`src/rtl/hazard_scoreboard_pkg.sv`:
```
`default_nettype none
// ============================================================================
// Package : hazard_scoreboard_pkg
// Brief   : Shared types and constants for the hazard scoreboard slice.
// Rev     : 1.0
// ============================================================================
package hazard_scoreboard_pkg;

  localparam int REG_ADDR_W = 5;
  localparam int DEF_NFWD   = 2;
  localparam int DEF_LAT_W  = 4;

  // Forward-select code meaning "read from the register file".
  localparam int FW_SEL_RF = 0;

  typedef logic [REG_ADDR_W-1:0]        reg_addr_t;
  typedef logic [$clog2(DEF_NFWD+1)-1:0] fw_sel_t;
  typedef logic [DEF_LAT_W-1:0]          sb_lat_t;

  function automatic int fw_sel_width(input int nfwd);
    return (nfwd > 0) ? $clog2(nfwd + 1) : 1;
  endfunction

  function automatic int reg_idx_width(input int nregs);
    return (nregs > 2) ? $clog2(nregs) : 1;
  endfunction

endpackage : hazard_scoreboard_pkg
`default_nettype wire

```
`src/rtl/hazard_scoreboard_if.sv`:
```
`default_nettype none
// ============================================================================
// Interface : hazard_scoreboard_if
// Brief     : Pipeline-side bundle between ID/EX/bypass/WB and the scoreboard.
// Rev       : 1.0
// ============================================================================
interface hazard_scoreboard_if
  import hazard_scoreboard_pkg::*;
#(
  parameter int NSRC   = 2,
  parameter int NFWD   = 2,
  parameter int LAT_W  = 4,
  parameter int SCNT_W = 32
);

  localparam int FSW = fw_sel_width(NFWD);

  logic [NSRC-1:0]            src_valid;
  reg_addr_t [NSRC-1:0]       src_addr;
  logic                       issue_valid;
  logic                       issue_we;
  reg_addr_t                  issue_rd;
  logic [LAT_W-1:0]           issue_lat;
  logic [NFWD-1:0]            fw_valid;
  reg_addr_t [NFWD-1:0]       fw_rd;
  logic                       wb_valid;
  reg_addr_t                  wb_rd;
  logic                       br_true;

  logic                       stall;
  logic                       bubble_ex;
  logic                       flush_if;
  logic                       flush_id;
  logic [NSRC-1:0][FSW-1:0]   fw_sel;
  logic [SCNT_W-1:0]          stall_cnt;

  modport master (
    output src_valid, src_addr, issue_valid, issue_we, issue_rd, issue_lat,
    output fw_valid, fw_rd, wb_valid, wb_rd, br_true,
    input  stall, bubble_ex, flush_if, flush_id, fw_sel, stall_cnt
  );

  modport slave (
    input  src_valid, src_addr, issue_valid, issue_we, issue_rd, issue_lat,
    input  fw_valid, fw_rd, wb_valid, wb_rd, br_true,
    output stall, bubble_ex, flush_if, flush_id, fw_sel, stall_cnt
  );

endinterface : hazard_scoreboard_if
`default_nettype wire

```
`src/rtl/hazard_sb_entry.sv`:
```
`default_nettype none
// ============================================================================
// Module : hazard_sb_entry
// Brief  : Pending flag plus forwardability countdown for one register.
// Rev    : 1.0
// ============================================================================
module hazard_sb_entry
  import hazard_scoreboard_pkg::*;
#(
  parameter int LAT_W = 4
) (
  input  logic             clk,
  input  logic             rst,
  input  logic             load,
  input  logic             clear,
  input  logic [LAT_W-1:0] lat,
  output logic             pending,
  output logic [LAT_W-1:0] cnt
);

  logic             r_pending;
  logic [LAT_W-1:0] r_cnt;

  // A new issue takes priority over a writeback that lands in the same cycle.
  always_ff @(posedge clk or posedge rst) begin
    if (rst) begin
      r_pending <= 1'b0;
      r_cnt     <= '0;
    end else if (load) begin
      r_pending <= 1'b1;
      r_cnt     <= lat;
    end else begin
      if (clear) begin
        r_pending <= 1'b0;
      end
      if (r_pending && (r_cnt != '0)) begin
        r_cnt <= r_cnt - LAT_W'(1);
      end
    end
  end

  assign pending = r_pending;
  assign cnt     = r_cnt;

endmodule : hazard_sb_entry
`default_nettype wire

```
`src/rtl/hazard_scoreboard.sv`:
```
`default_nettype none
// ============================================================================
// Module : hazard_scoreboard
// Brief  : Per-register in-flight tracking, stall/flush and bypass selection.
// Rev    : 1.0
// ============================================================================
module hazard_scoreboard
  import hazard_scoreboard_pkg::*;
#(
  parameter int NREGS  = 32,
  parameter int NSRC   = 2,
  parameter int NFWD   = 2,
  parameter int LAT_W  = 4,
  parameter int SCNT_W = 32
) (
  input  logic              clk,
  input  logic              rst,
  hazard_scoreboard_if.slave sb
);

  localparam int AW  = reg_idx_width(NREGS);
  localparam int FSW = fw_sel_width(NFWD);

  logic                     w_pending [NREGS];
  logic [LAT_W-1:0]         w_cnt     [NREGS];
  logic [AW-1:0]            w_issue_idx;
  logic [AW-1:0]            w_wb_idx;
  logic                     w_issue_eff;
  logic                     w_wb_eff;
  logic [NSRC-1:0]          w_haz;
  logic                     w_stall;
  logic [NSRC-1:0][FSW-1:0] w_fw_sel;
  logic [SCNT_W-1:0]        r_stall_cnt;

  // Address bits above the register-file index width are ignored.
  assign w_issue_idx = sb.issue_rd[AW-1:0];
  assign w_wb_idx    = sb.wb_rd[AW-1:0];

  assign w_issue_eff = sb.issue_valid & sb.issue_we & ~w_stall & ~sb.br_true
                     & (w_issue_idx != '0);
  assign w_wb_eff    = sb.wb_valid & (w_wb_idx != '0);

  generate
    for (genvar r = 0; r < NREGS; r++) begin : g_reg
      if (r == 0) begin : g_x0
        assign w_pending[r] = 1'b0;
        assign w_cnt[r]     = '0;
      end else begin : g_entry
        hazard_sb_entry #(
          .LAT_W (LAT_W)
        ) u_entry (
          .clk     (clk),
          .rst     (rst),
          .load    (w_issue_eff && (w_issue_idx == AW'(r))),
          .clear   (w_wb_eff && (w_wb_idx == AW'(r))),
          .lat     (sb.issue_lat),
          .pending (w_pending[r]),
          .cnt     (w_cnt[r])
        );
      end
    end
  endgenerate

  always_comb begin
    w_haz = '0;
    for (int i = 0; i < NSRC; i++) begin
      w_haz[i] = sb.src_valid[i]
               && (sb.src_addr[i][AW-1:0] != '0)
               && w_pending[sb.src_addr[i][AW-1:0]]
               && (w_cnt[sb.src_addr[i][AW-1:0]] != '0);
    end
  end

  // A taken branch squashes the stalled instruction, so it overrides the stall.
  assign w_stall = (|w_haz) & ~sb.br_true;

  // Scan oldest to youngest so the youngest matching stage wins.
  always_comb begin
    w_fw_sel = '0;
    for (int i = 0; i < NSRC; i++) begin
      w_fw_sel[i] = FSW'(FW_SEL_RF);
      for (int k = NFWD - 1; k >= 0; k--) begin
        if (sb.fw_valid[k] && (sb.fw_rd[k] == sb.src_addr[i])
            && (sb.src_addr[i] != '0)) begin
          w_fw_sel[i] = FSW'(k + 1);
        end
      end
    end
  end

  always_ff @(posedge clk or posedge rst) begin
    if (rst) begin
      r_stall_cnt <= '0;
    end else if (w_stall && (r_stall_cnt != '1)) begin
      r_stall_cnt <= r_stall_cnt + SCNT_W'(1);
    end
  end

  assign sb.stall     = w_stall;
  assign sb.bubble_ex = w_stall;
  assign sb.flush_if  = sb.br_true & ~rst;
  assign sb.flush_id  = sb.br_true & ~rst;
  assign sb.fw_sel    = w_fw_sel;
  assign sb.stall_cnt = r_stall_cnt;

endmodule : hazard_scoreboard
`default_nettype wire

```
`src/flat_wrapper.sv`:
```
// flat-port wrapper written by rule: the top's interface ports become plain ports
module hazard_scoreboard_flat import hazard_scoreboard_pkg::*;
#(
  parameter int NREGS  = 32,
  parameter int NSRC   = 2,
  parameter int NFWD   = 2,
  parameter int LAT_W  = 4,
  parameter int SCNT_W = 32
)
  (clk, rst, sb_src_valid, sb_src_addr, sb_issue_valid, sb_issue_we, sb_issue_rd, sb_issue_lat, sb_fw_valid, sb_fw_rd, sb_wb_valid, sb_wb_rd, sb_br_true, sb_stall, sb_bubble_ex, sb_flush_if, sb_flush_id, sb_fw_sel, sb_stall_cnt);
  hazard_scoreboard_if #(.NSRC(NSRC), .NFWD(NFWD), .LAT_W(LAT_W), .SCNT_W(SCNT_W)) sb_i ();
  input  logic clk;
  input  logic rst;
  input wire logic [$bits(sb_i.src_valid)-1:0] sb_src_valid;
  input wire logic [$bits(sb_i.src_addr)-1:0] sb_src_addr;
  input wire logic [$bits(sb_i.issue_valid)-1:0] sb_issue_valid;
  input wire logic [$bits(sb_i.issue_we)-1:0] sb_issue_we;
  input wire logic [$bits(sb_i.issue_rd)-1:0] sb_issue_rd;
  input wire logic [$bits(sb_i.issue_lat)-1:0] sb_issue_lat;
  input wire logic [$bits(sb_i.fw_valid)-1:0] sb_fw_valid;
  input wire logic [$bits(sb_i.fw_rd)-1:0] sb_fw_rd;
  input wire logic [$bits(sb_i.wb_valid)-1:0] sb_wb_valid;
  input wire logic [$bits(sb_i.wb_rd)-1:0] sb_wb_rd;
  input wire logic [$bits(sb_i.br_true)-1:0] sb_br_true;
  output wire logic [$bits(sb_i.stall)-1:0] sb_stall;
  output wire logic [$bits(sb_i.bubble_ex)-1:0] sb_bubble_ex;
  output wire logic [$bits(sb_i.flush_if)-1:0] sb_flush_if;
  output wire logic [$bits(sb_i.flush_id)-1:0] sb_flush_id;
  output wire logic [$bits(sb_i.fw_sel)-1:0] sb_fw_sel;
  output wire logic [$bits(sb_i.stall_cnt)-1:0] sb_stall_cnt;
  assign sb_i.src_valid = sb_src_valid;
  assign sb_i.src_addr = sb_src_addr;
  assign sb_i.issue_valid = sb_issue_valid;
  assign sb_i.issue_we = sb_issue_we;
  assign sb_i.issue_rd = sb_issue_rd;
  assign sb_i.issue_lat = sb_issue_lat;
  assign sb_i.fw_valid = sb_fw_valid;
  assign sb_i.fw_rd = sb_fw_rd;
  assign sb_i.wb_valid = sb_wb_valid;
  assign sb_i.wb_rd = sb_wb_rd;
  assign sb_i.br_true = sb_br_true;
  assign sb_stall = sb_i.stall;
  assign sb_bubble_ex = sb_i.bubble_ex;
  assign sb_flush_if = sb_i.flush_if;
  assign sb_flush_id = sb_i.flush_id;
  assign sb_fw_sel = sb_i.fw_sel;
  assign sb_stall_cnt = sb_i.stall_cnt;
  hazard_scoreboard #(.NREGS(NREGS), .NSRC(NSRC), .NFWD(NFWD), .LAT_W(LAT_W), .SCNT_W(SCNT_W)) u_core (.clk(clk), .rst(rst), .sb(sb_i));
endmodule
```
`config.mk`:
```
export PLATFORM = ihp-sg13g2
export DESIGN_NAME = hazard_scoreboard_flat
export DESIGN_NICKNAME = d
export VERILOG_FILES = /design/src/rtl/hazard_scoreboard_pkg.sv /design/src/rtl/hazard_scoreboard_if.sv /design/src/rtl/hazard_sb_entry.sv /design/src/rtl/hazard_scoreboard.sv /design/src/flat_wrapper.sv
export SDC_FILE = /design/constraint.sdc
export NUM_CORES = 1
export LEC_CHECK = 0
export ABC_AREA = 1
export BUFFER_PORTS_ARGS = -buffer_cell sg13g2_buf_2
export CORE_MARGIN = 25
export CORE_UTILIZATION = 45
export CTS_CLUSTER_SIZE = 5
export DETAILED_ROUTE_END_ITERATION = 10
export MAX_ROUTING_LAYER = Metal4
export PLACE_DENSITY = 0.75
export SYNTH_ARGS = -nofsm -noshare
export SYNTH_HDL_FRONTEND = slang
export SYNTH_SLANG_ARGS = --single-unit
```
`constraint.sdc`:
```
create_clock -name clk -period 4.7 [get_ports clk]
set_clock_uncertainty 0.1 [all_clocks]
set_input_delay 0.47 -clock clk [delete_from_list [all_inputs] [get_ports clk]]
set_output_delay 0.47 -clock clk [all_outputs]
set_load 0.05 [all_outputs]
```
==> flow_metrics.tcl, run 1 <==
set metrics [dict create \
    dr.first_iter.drc_count 850 \
    cts_resized 0 \
    cts_setup_buffers 0 \
    layout_min_cycle_time_ns 3.222 \
    power_switching_mw 1.838 \
    numPortBuffers 83 \
    ctsHoldBuffers 0 \
    power.internal_mw 4.599 \
    globalRouteOverflowTotal 0 \
    numClockSinks 187 \
    final_hpwl_from_detailed_placement_um 38570 \
    clock_path_buffers 3 \
    ff_latch_count_synth 187 \
    drt-vias-per-instance 6.483 \
    rows 57 \
    syn_area_per_cell_um2 13.04 \
    die_h_um 268.2 \
    power.share.clock 0.238 \
    num_vias 11560 \
    failed_checks "max-fanout violations" \
    p_per_area_nw_per_um2 272.5 \
    final_design_area_no_fill_um2 23630 \
    global_route_wire_length_before_repair_um 75200 \
    ys_seq_area_frac 0.4275 \
    relative_contribution_of_sequential_cells_to_total_power 0.508 \
    count_of_pins_over_their_slew_limit 0 \
    core_area_um2 46850 \
    fin_nets 1824 \
    die_area_um2 71940 \
    antenna-diode-count 0 \
    synthesis.area_um2 21430 \
    setup.worst_path.class "input port to flop" \
    ir_worst_vdd_v 0.005469 \
    worst-endpoint-required_ns 4.86 \
    slew_at_the_pin_closest_to_its_max_slew_limit_ns 0.6162 \
    rsz0062_at_grt "false" \
    crit_path_start_kind "input port" \
    power.static_leakage_nw 1571 \
    pwr-share-comb 0.255 \
    final_hold_viol_count 0 \
    clkSlewWorstSetupHoldPaths_ns 0.03 \
    path_max_fanout 8 \
    number_of_antenna_violations_at_the_first_check_in_global_routing 0 \
    slew_headroom 0.7542 \
    outcome "finished, violations left" \
    routed_wire_length_per_instance_um 27.09 \
    critical_path_arrival_ns 3.38 \
    power.total_mw 6.439 \
    fp.dieW_um 268.2 \
    drc_errors 0 \
    fraction_of_layout_cells_with_a_size_suffix_above_1 0.08188 \
    tritoncts "done" \
    ctsHtreeMaxLevel 5 \
    initial_utilization 0.4574 \
    fin_worst_hold_slack_ns 0.2066 \
    area_growth_pct 10.26 \
    synthDistinctLibCells 31 \
    power_switching_share 0.2855 \
    route.final.wire_length_um 48300 \
    drt-pass1-iter-count 5 \
    route.antenna.remaining_nets 0 \
    cts-root-buf "sg13g2_buf_8" \
    grt_pass1_vias 11320 \
    synth-warning-count 1 \
    ys_dominant_reg_cell "sg13g2_dfrbpq_1" \
    setup_violations 0 \
    fin_tns_setup_ns 0 \
    worstSetupEndpointType "flop" \
    gr-usage-all-layers 0.1209 \
    grt_start_max_net_pins 17 \
    mappedNetlistNets 1687 \
    gp_congestion 0.7202 \
    fmax_ghz 0.3104 \
    top_level_ports 84 \
    max-cap-violations 0 \
    layout_worst_path_cycle_share 0.6855 \
    clk-insertion-delay-late_ns 0.37 \
    postPlaceCellArea_um2 22100 \
    nWellTaps 0 \
    pins_over_their_fanout_limit 1 \
    tritoncts_buffers 49 \
    postSynthCellCount 1643 \
    hold_path.class "flop to flop" \
]
==> synthesized netlist by cell type, types with 30 or more instances <==
| master | instances | share of area |
|---|---|---|
| sg13g2_a21oi_1 | 190 | 0.080 |
| sg13g2_a22oi_1 | 30 | 0.015 |
| sg13g2_buf_1 | 42 | 0.014 |
| sg13g2_buf_2 | 37 | 0.016 |
| sg13g2_dfrbpq_1 | 187 | 0.43 |
| sg13g2_inv_1 | 210 | 0.053 |
| sg13g2_nand2_1 | 302 | 0.10 |
| sg13g2_nand3_1 | 37 | 0.016 |
| sg13g2_nand4_1 | 48 | 0.024 |
| sg13g2_nor2_1 | 205 | 0.069 |
| sg13g2_nor3_1 | 53 | 0.022 |
| sg13g2_o21ai_1 | 120 | 0.051 |
| sg13g2_xnor2_1 | 45 | 0.030 |
| sg13g2_xor2_1 | 43 | 0.029 |
==> stage by stage <==
step / instances / setup WS (ns) / util
finish: 1783 / 1.478 / 0.5044
global route: 1783 / 1.274 / 0.5044
CTS: 1783 / 1.557 / 0.5044
detailed placement: 1729 / 1.222 / 0.4717
global placement: 1729 / 1.301 / 0.4717
floorplan: 1643 / 0.7485 / -
==> cell families after synthesis <==
kind of cell	synth area share
and+or+nand+nor	0.2690
AOI/OAI and AO/OA	0.1564
buffers and inverters	0.08747
DFF	0.4275
xor gates and xnor gates	0.05961
==> sequential cells by signal, indices dropped and copies added (netlist names) <==
signal / cells
u_core.g.g_entry.u_entry.pending: 31
u_core.sb.stall_cnt: 32
u_core.g.g_entry.u_entry.cnt: 124
==> cell usage in the layout (no fill, tap or decap), types with 8 or more instances in the layout <==
cell type | netlist | layout
sg13g2_xor2_1 | 43 | 43
sg13g2_buf_16 | 0 | 16
sg13g2_xnor2_1 | 45 | 45
sg13g2_nand2b_1 | 12 | 12
sg13g2_o21ai_1 | 120 | 120
sg13g2_nor4_1 | 8 | 8
sg13g2_nor3_1 | 53 | 53
sg13g2_nor2b_1 | 28 | 28
sg13g2_buf_1 | 42 | 85
sg13g2_nand2_1 | 302 | 302
sg13g2_nand4_1 | 48 | 48
sg13g2_dfrbpq_1 | 187 | 187
sg13g2_buf_8 | 2 | 33
sg13g2_inv_1 | 210 | 215
sg13g2_a22oi_1 | 30 | 30
sg13g2_nand3_1 | 37 | 37
sg13g2_a21o_1 | 10 | 10
sg13g2_nor2_1 | 205 | 205
sg13g2_buf_2 | 37 | 83
sg13g2_a21oi_1 | 190 | 190
==> critical path: stages <==
cell             delay, ns
sg13g2_buf_2          0.11
sg13g2_inv_1          0.14
sg13g2_nor2_1         0.28
sg13g2_buf_1          0.26
sg13g2_nand3b_1       0.15
sg13g2_nand3_1        0.07
sg13g2_nand3_1        0.08
sg13g2_nand2_1        0.05
sg13g2_a21oi_1        0.06
sg13g2_a22oi_1        0.12
sg13g2_nand2_1        0.07
sg13g2_nand2_1        0.05
sg13g2_o21ai_1        0.07
sg13g2_nand2_1        0.14
sg13g2_buf_1          0.17
sg13g2_buf_1          0.16
sg13g2_buf_1          0.17
sg13g2_nand4_1        0.36
sg13g2_inv_1          0.21
sg13g2_nor2b_1        0.09
sg13g2_nand2_1        0.05
sg13g2_nand2_1        0.05
==> power by group through the flow <==
stage	clock network (mW)	logic, mW	registers [mW]
final	1.53	1.64	3.27
after global routing	1.61	1.83	3.31
after CTS	1.54	1.62	3.26
after detailed placement	0	1.61	3.28
after global placement	0	1.57	3.26
after floorplan	0	1.14	3.33
==> per-layer routing <==
layer   up-vias  wire [um]  GRT usage
Metal5        -          0          -
Metal4        0       2665   0.002320
Metal3      441      22980     0.1486
Metal2     5347      22650     0.2044
Metal1     5771          -          -
==> area by class of cell <==
cell class,count,area [um^2]
sequential,187,9161
inverter,214,1172
clock buffer,49,1504
timing repair buffer,168,1370
multi-input combinational,1160,10390
clock inverter,5,27.22
fill,2725,23220
==> final timing paths <==
kind	from	depth (start not counted)	slack, ns	endpoint
worst max-delay path	sb_src_addr[0]	22	1.48	u_core.g_reg[11].g_entry.u_entry.cnt[2]
worst min register to register	u_core.g_reg[27].g_entry.u_entry.cnt[2]	2	0.21	u_core.g_reg[27].g_entry.u_entry.cnt[2]
min in group asynchronous	rst	2	0.41	u_core.g_reg[18].g_entry.u_entry.cnt[1]
worst min-delay path	u_core.g_reg[27].g_entry.u_entry.cnt[2]	2	0.21	u_core.g_reg[27].g_entry.u_entry.cnt[2]
max in group asynchronous	rst	7	2.88	u_core.g_reg[27].g_entry.u_entry.cnt[3]
worst max register to register	u_core.g_reg[4].g_entry.u_entry.cnt[0]	17	1.60	u_core.g_reg[11].g_entry.u_entry.cnt[2]
Power figures use the tool's default switching activity.
==> run 2, diff against run 1 <==
- ABC_AREA: 1 -> 0
- PLACE_DENSITY: 0.75 -> 0.76
- clock period: 4.7 -> 3.3 ns (I/O delays scaled with it)
==> run 2 against run 1 <==
Net effect: the run still ends with max-fanout violations unresolved; worst setup slack worse by 1.1 ns; critical path depth decreased by 12; sequential power grew 32%; flip-flop and latch count stayed put; critical path type is now flop to output port; critical endpoint is now sb_stall; largest cell class unchanged; largest power group unchanged; highest routed layer unchanged.
==> flow_metrics.tcl, run 2 <==
set metrics [dict create \
    nWellTaps 0 \
    die_h_um 263.8 \
    slew_headroom 0.7171 \
    tritoncts "done" \
    drt-pass1-iter-count 5 \
    setup_violations 0 \
    setup.worst_path.class "flop to output port" \
    ir_worst_vdd_v 0.01124 \
    postLayoutCoreUtil 0.4934 \
    tritoncts_buffers 49 \
    grt_pass1_vias 9293 \
    synthDistinctLibCells 32 \
    ctsHoldBuffers 0 \
    post_synth_most_frequent_cells "sg13g2_dfrbpq_1 (187), sg13g2_mux2_1 (141), sg13g2_o21ai_1 (91), sg13g2_nand2_1 (82), sg13g2_nor3_1 (76)" \
    globalRouteOverflowTotal 0 \
    layout_worst_path_cycle_share 0.8852 \
    synth-warning-count 1 \
    pins_over_their_fanout_limit 1 \
    fraction_of_layout_cells_with_a_size_suffix_above_1 0.1162 \
    mostFrequentLayoutCell "sg13g2_dfrbpq_1" \
    worst-endpoint-required_ns 2.87 \
    cts-root-buf "sg13g2_buf_8" \
    numClockSinks 187 \
    postSynthCellCount 1195 \
    ys_dominant_reg_cell "sg13g2_dfrbpq_1" \
    syn_area_per_cell_um2 17.22 \
    rsz0062_at_grt "false" \
    final_hold_viol_count 0 \
    initial_utilization 0.4561 \
    multi_input_area_um2 10050 \
    slew_at_the_pin_closest_to_its_max_slew_limit_ns 0.7094 \
    crit_path_start_kind "flop" \
    power.static_leakage_nw 1572 \
    num-fill-cells 2507 \
    final_design_area_no_fill_um2 22260 \
    drc_errors 0 \
    synthesis.area_um2 20580 \
    min-delay-start "sb_issue_lat[2]" \
    power.total_mw 8.112 \
    gr-usage-all-layers 0.1096 \
    final_hpwl_from_detailed_placement_um 31800 \
    area.sequential_um2 9161 \
    critical_path_arrival_ns 2.49 \
    clkSlewWorstSetupHoldPaths_ns 0.03 \
    mappedNetlistNets 1239 \
    number_of_antenna_violations_at_the_first_check_in_global_routing 0 \
    largest_register_ff_count 124 \
    synth.area.top_cells "sg13g2_dfrbpq_1 (45%), sg13g2_mux2_1 (12%), sg13g2_o21ai_1 (4.0%), sg13g2_xor2_1 (3.9%), sg13g2_nor3_1 (3.4%)" \
    max-cap-violations 0 \
    timing.reg2reg.setup_slack_ns 0.71 \
    hold_path_cell_cnt 2 \
    fin_nets 1341 \
    top_level_ports 84 \
    route.final.wire_length_um 42040 \
    r2r-end "u_core.g_reg[1].g_entry.u_entry.cnt[3]" \
    hold-path-endpoint "u_core.g_reg[22].g_entry.u_entry.cnt[2]" \
    cts_setup_buffers 0 \
    drt-vias-per-instance 7.101 \
    antenna-diode-count 0 \
    numPortBuffers 83 \
    p_per_area_nw_per_um2 364.4 \
    dr.first_iter.drc_count 573 \
    yosysTopAreaCell "sg13g2_dfrbpq_1" \
    worstSetupEndpointType "output port" \
    pre_cts_slack_ns 0.4777 \
    hold_path.class "input port to flop" \
    ys_seq_area_frac 0.4452 \
    num_vias 9231 \
    layout_min_cycle_time_ns 2.921 \
    die_area_um2 69610 \
    clock_path_buffers 3 \
    gp_congestion 0.6248 \
    rows 56 \
    fp.dieW_um 263.8 \
    routed_wire_length_per_instance_um 32.34 \
    yosys.area.top_type_share 0.4452 \
    ff2ff_path_depth 10 \
    grt_start_max_net_pins 17 \
    area_growth_pct 8.184 \
    dominant_cell_by_count_in_the_synthesized_netlist "sg13g2_dfrbpq_1" \
    fmax_ghz 0.3423 \
    route.antenna.remaining_nets 0 \
    outcome "finished, violations left" \
    ff_latch_count_synth 187 \
    cts_resized 0 \
    fin_tns_setup_ns 0 \
    count_of_pins_over_their_slew_limit 0 \
    ctsHtreeMaxLevel 5 \
    postPlaceCellArea_um2 20730 \
    global_route_wire_length_before_repair_um 64600 \
    path_max_fanout 8 \
    fin_ws_ns 0.3788 \
    failed_checks "max-fanout violations" \
    clk-insertion-delay-late_ns 0.38 \
    core_area_um2 45110 \
    final_cell_mix "sg13g2_dfrbpq_1 (187), sg13g2_mux2_1 (141), sg13g2_o21ai_1 (91)" \
    regToRegStartpoint "u_core.g_reg[29].g_entry.u_entry.cnt[1]" \
]
run 2: cells by family after synthesis:
| group | synth area share |
|---|---|
| buf+inv | 0.06623 |
| mux | 0.1392 |
| xor+xnor | 0.04656 |
| flops | 0.4452 |
| compound gates | 0.07406 |
| simple gates | 0.2288 |
run 2: area by class of cell:
class,count,share of cell area
Clock buffer,49,0.06757
Clock inverter,5,0.001223
Inverter,41,0.01035
Multi-Input combinational cell,862,0.4516
Sequential cell,187,0.4116
Timing Repair Buffer,156,0.05771
run 2: critical path, stage by stage (launching register included):
cell and delay (ns):
sg13g2_dfrbpq_1 0.20, sg13g2_nor4_1 0.41, sg13g2_mux2_1 0.20, sg13g2_a22oi_1 0.07, sg13g2_a21oi_1 0.10, sg13g2_a221oi_1 0.11, sg13g2_nor4_2 0.30, sg13g2_buf_1 0.25
sg13g2_buf_1 0.21, sg13g2_nor2_1 0.11, sg13g2_buf_2 0.16
run 2: where the power goes:
| group | internal, mW | switching (mW) |
|---|---|---|
| Clock | 1.44 | 0.733 |
| Combinational | 0.827 | 0.784 |
| Sequential | 3.92 | 0.402 |
| Total | 6.19 | 1.92 |
run 2: routing by layer:
| layer | global-route usage | wire length, um |
|---|---|---|
| Metal5 | - | 0 |
| Metal4 | 0.0008729 | 1588 |
| Metal2 | 0.2006 | 22190 |
| Metal3 | 0.1235 | 18260 |
run 2: worst max path at each step:
stage                                                         to  slack, ns                                     from  cells after the start
after floorplan                                         sb_stall       0.81                           sb_src_addr[5]                     12
after global placement    u_core.g_reg[1].g_entry.u_entry.cnt[3]       0.57                           sb_src_addr[5]                     12
after detailed placement  u_core.g_reg[1].g_entry.u_entry.cnt[2]       0.48                           sb_src_addr[5]                     12
after CTS                                               sb_stall       0.41  u_core.g_reg[29].g_entry.u_entry.cnt[1]                     10
after global routing                                    sb_stall       0.14  u_core.g_reg[29].g_entry.u_entry.cnt[1]                     10
final                                                   sb_stall       0.38  u_core.g_reg[29].g_entry.u_entry.cnt[1]                     10
run 2: metrics by stage:
step	instances	hold WS [ns]
final	1300	0.07922
after global routing	1300	0.05639
after CTS	1300	0.05989
after detailed placement	1246	0.1801
after global placement	1246	0.1750
after floorplan	1195	0.1880
==> run 3, diff against run 2 <==
- ABC_AREA: 0 -> 1
- CORE_UTILIZATION: 45 -> 48
- PLACE_DENSITY: 0.76 -> 0.79
==> run 3 against run 2 <==
Net effect: utilization is 5.0 points higher; cell area rose by 7.0%; sequential power increased by 7.9%; die area down 1.9%; final cell count rose by 39%; the flow still finishes with violations (max-fanout violations); worst setup slack got worse by 0.0010 ns; critical path depth increased by 8; flip-flop and latch count is the same; critical path type is now flop to flop; sequential share of layout area fell by 2.7 points.
==> flow_metrics.tcl, run 3 (synthesis gave the netlist of run 1 again) <==
set metrics [dict create \
    outcome "finished, violations left" \
    failed_checks "max-fanout violations" \
    metal4_wirelength_um 3445 \
    hold_path.class "input port to flop" \
    initial_utilization 0.4892 \
    route.metal3.wl_um 22740 \
    drt-pass1-iter-count 5 \
    r2r-end "u_core.g_reg[24].g_entry.u_entry.cnt[2]" \
    setup_violations 0 \
    layout_min_cycle_time_ns 2.922 \
    top_level_ports 84 \
    min-delay-start "sb_issue_lat[0]" \
    ff2ff_path_depth 18 \
    slowest_stage_cell_cp "sg13g2_nand4_1" \
    clock_path_buffers 3 \
    route.final.wire_length_um 48740 \
    worstSetupEndpointType "flop" \
    final_hold_viol_count 0 \
    cts-root-buf "sg13g2_buf_8" \
    worst-endpoint-required_ns 3.45 \
    num-fill-cells 2497 \
    dr.first_iter.drc_count 1034 \
    critical_path_arrival_ns 3.07 \
    nWellTaps 0 \
    number_of_antenna_violations_at_the_first_check_in_global_routing 0 \
    die_h_um 261.3 \
    largest_register_ff_count 124 \
    fraction_of_layout_cells_with_a_size_suffix_above_1 0.08301 \
    crit_path_start_kind "flop" \
    cts_setup_buffers 0 \
    max-cap-violations 0 \
    final_cell_mix "sg13g2_nand2_1 (302), sg13g2_inv_1 (214), sg13g2_nor2_1 (205)" \
    tritoncts "done" \
    core_area_um2 43810 \
    mostFrequentLayoutCell "sg13g2_nand2_1" \
    rsz0062_at_grt "false" \
    rows 55 \
    route.antenna.remaining_nets 0 \
    clkSlewWorstSetupHoldPaths_ns 0.03 \
    grt_start_max_net_pins 17 \
    die_area_um2 68280 \
    numClockSinks 187 \
    count_of_pins_over_their_slew_limit 0 \
    fin_ws_ns 0.3778 \
    grt_pass1_vias 11400 \
    area_growth_pct 11.11 \
    slew_at_the_pin_closest_to_its_max_slew_limit_ns 0.5391 \
    setup.worst_path.class "flop to flop" \
    slew_headroom 0.7850 \
    routed_wire_length_per_instance_um 26.97 \
    num_vias 11730 \
    gp_congestion 0.7391 \
    pins_over_their_fanout_limit 1 \
    global_route_wire_length_before_repair_um 75920 \
    gr-usage-all-layers 0.1290 \
    drt-vias-per-instance 6.493 \
    ir_worst_vdd_v 0.01001 \
    fin_tns_setup_ns 0 \
    tritoncts_buffers 49 \
    regToRegStartpoint "u_core.g_reg[6].g_entry.u_entry.cnt[0]" \
    timing.critical_path.cells "nor2_1 > inv_1 > nor2_1 > inv_1 > o21ai_1 > a22oi_1 > nand3_1 > a21oi_1 > nor4_1 > o21ai_1 > nand2_1 > buf_1 > buf_1 > nand4_1 > inv_1 > nor2b_1 > nand2_1 > nand2_1" \
    fp.dieW_um 261.3 \
    final_hpwl_from_detailed_placement_um 38950 \
    numPortBuffers 83 \
    clk-insertion-delay-late_ns 0.37 \
    wirelength_metal2_um 22550 \
    layout_worst_path_cycle_share 0.8855 \
    cpPeakStageDelay_ns 0.36 \
    fmax_ghz 0.3422 \
    fin_nets 1848 \
    cts_resized 0 \
    hold_path_cell_cnt 3 \
    ctsHtreeMaxLevel 5 \
    pre_cts_slack_ns 0.2316 \
    timing.reg2reg.setup_slack_ns 0.38 \
    globalRouteOverflowTotal 0 \
    p_per_area_nw_per_um2 386.6 \
    antenna-diode-count 0 \
    hold-path-endpoint "u_core.g_reg[25].g_entry.u_entry.cnt[0]" \
    path_max_fanout 7 \
    ctsHoldBuffers 0 \
    power.static_leakage_nw 1368 \
    drc_errors 0 \
]
[run 3: changes by cell type in the layout (fill, tap and decap cells not counted), sizes merged, moves of 29 or more]
cell	previous run	this run
nand2b	51	12
buf	205	241
mux2	141	0
xnor2	11	45
nand3	74	37
nor4	52	8
nand4	16	48
inv	46	219
o21ai	91	120
a21oi	14	190
nand2	82	305
nor2	53	207
[run 3: layout make-up]
class	instances	area [um^2]	area share
multi-input cells	1160	10390	0.4366
clock buffers	49	1504	0.06317
inverters	214	1174	0.04930
flip-flops and latches	187	9161	0.3847
repair buffers	192	1550	0.06508
clock inverters	5	27.22	0.001143
[run 3: critical path, delay by kind of cell (launching register included)]
kind	cells	cell delay, ns
AND/OR/NAND/NOR	9	1.20
buffers and inverters	5	0.65
flip-flops	1	0.19
AO/OA/AOI/OAI	4	0.64
[run 3: routing by layer]
metal | part of all wire | vias up | track usage
Metal3 | 0.47 | 536 | 0.1557
Metal5 | 0 | - | -
Metal4 | 0.071 | 0 | 0.006288
Metal1 | - | 5828 | -
Metal2 | 0.46 | 5368 | 0.2179
[run 3: how the worst max path moves through the flow]
stage                                                    endpoint  depth (start not counted)                              startpoint
final                     u_core.g_reg[24].g_entry.u_entry.cnt[2]                         18  u_core.g_reg[6].g_entry.u_entry.cnt[0]
after global routing       u_core.g_reg[7].g_entry.u_entry.cnt[1]                         18  u_core.g_reg[6].g_entry.u_entry.cnt[0]
after CTS                 u_core.g_reg[24].g_entry.u_entry.cnt[2]                         16  u_core.g_reg[4].g_entry.u_entry.cnt[0]
after detailed placement  u_core.g_reg[24].g_entry.u_entry.cnt[2]                         20                          sb_src_addr[5]
after global placement    u_core.g_reg[24].g_entry.u_entry.cnt[2]                         20                          sb_src_addr[5]
after floorplan                                          sb_stall                         17                          sb_src_addr[7]
[run 3: report_power, final]
group	internal [mW]	total (mW)	switching [mW]
registers	4.17	4.66	0.483
logic	0.936	2.36	1.42
clock network	1.44	2.19	0.745
[run 3: per-stage QoR]
step                        util  area (um^2)  total power, mW  hold slack (ns)  instances
final                     0.5435        23810            9.205          0.09186       1807
after global routing      0.5435        23810            9.647          0.09388       1807
after CTS                 0.5435        23810            9.184          0.07679       1807
after detailed placement  0.5086        22280            6.982           0.1981       1753
after global placement    0.5086        22280            6.884           0.1915       1753
after floorplan                -        21430            6.343           0.1796       1643
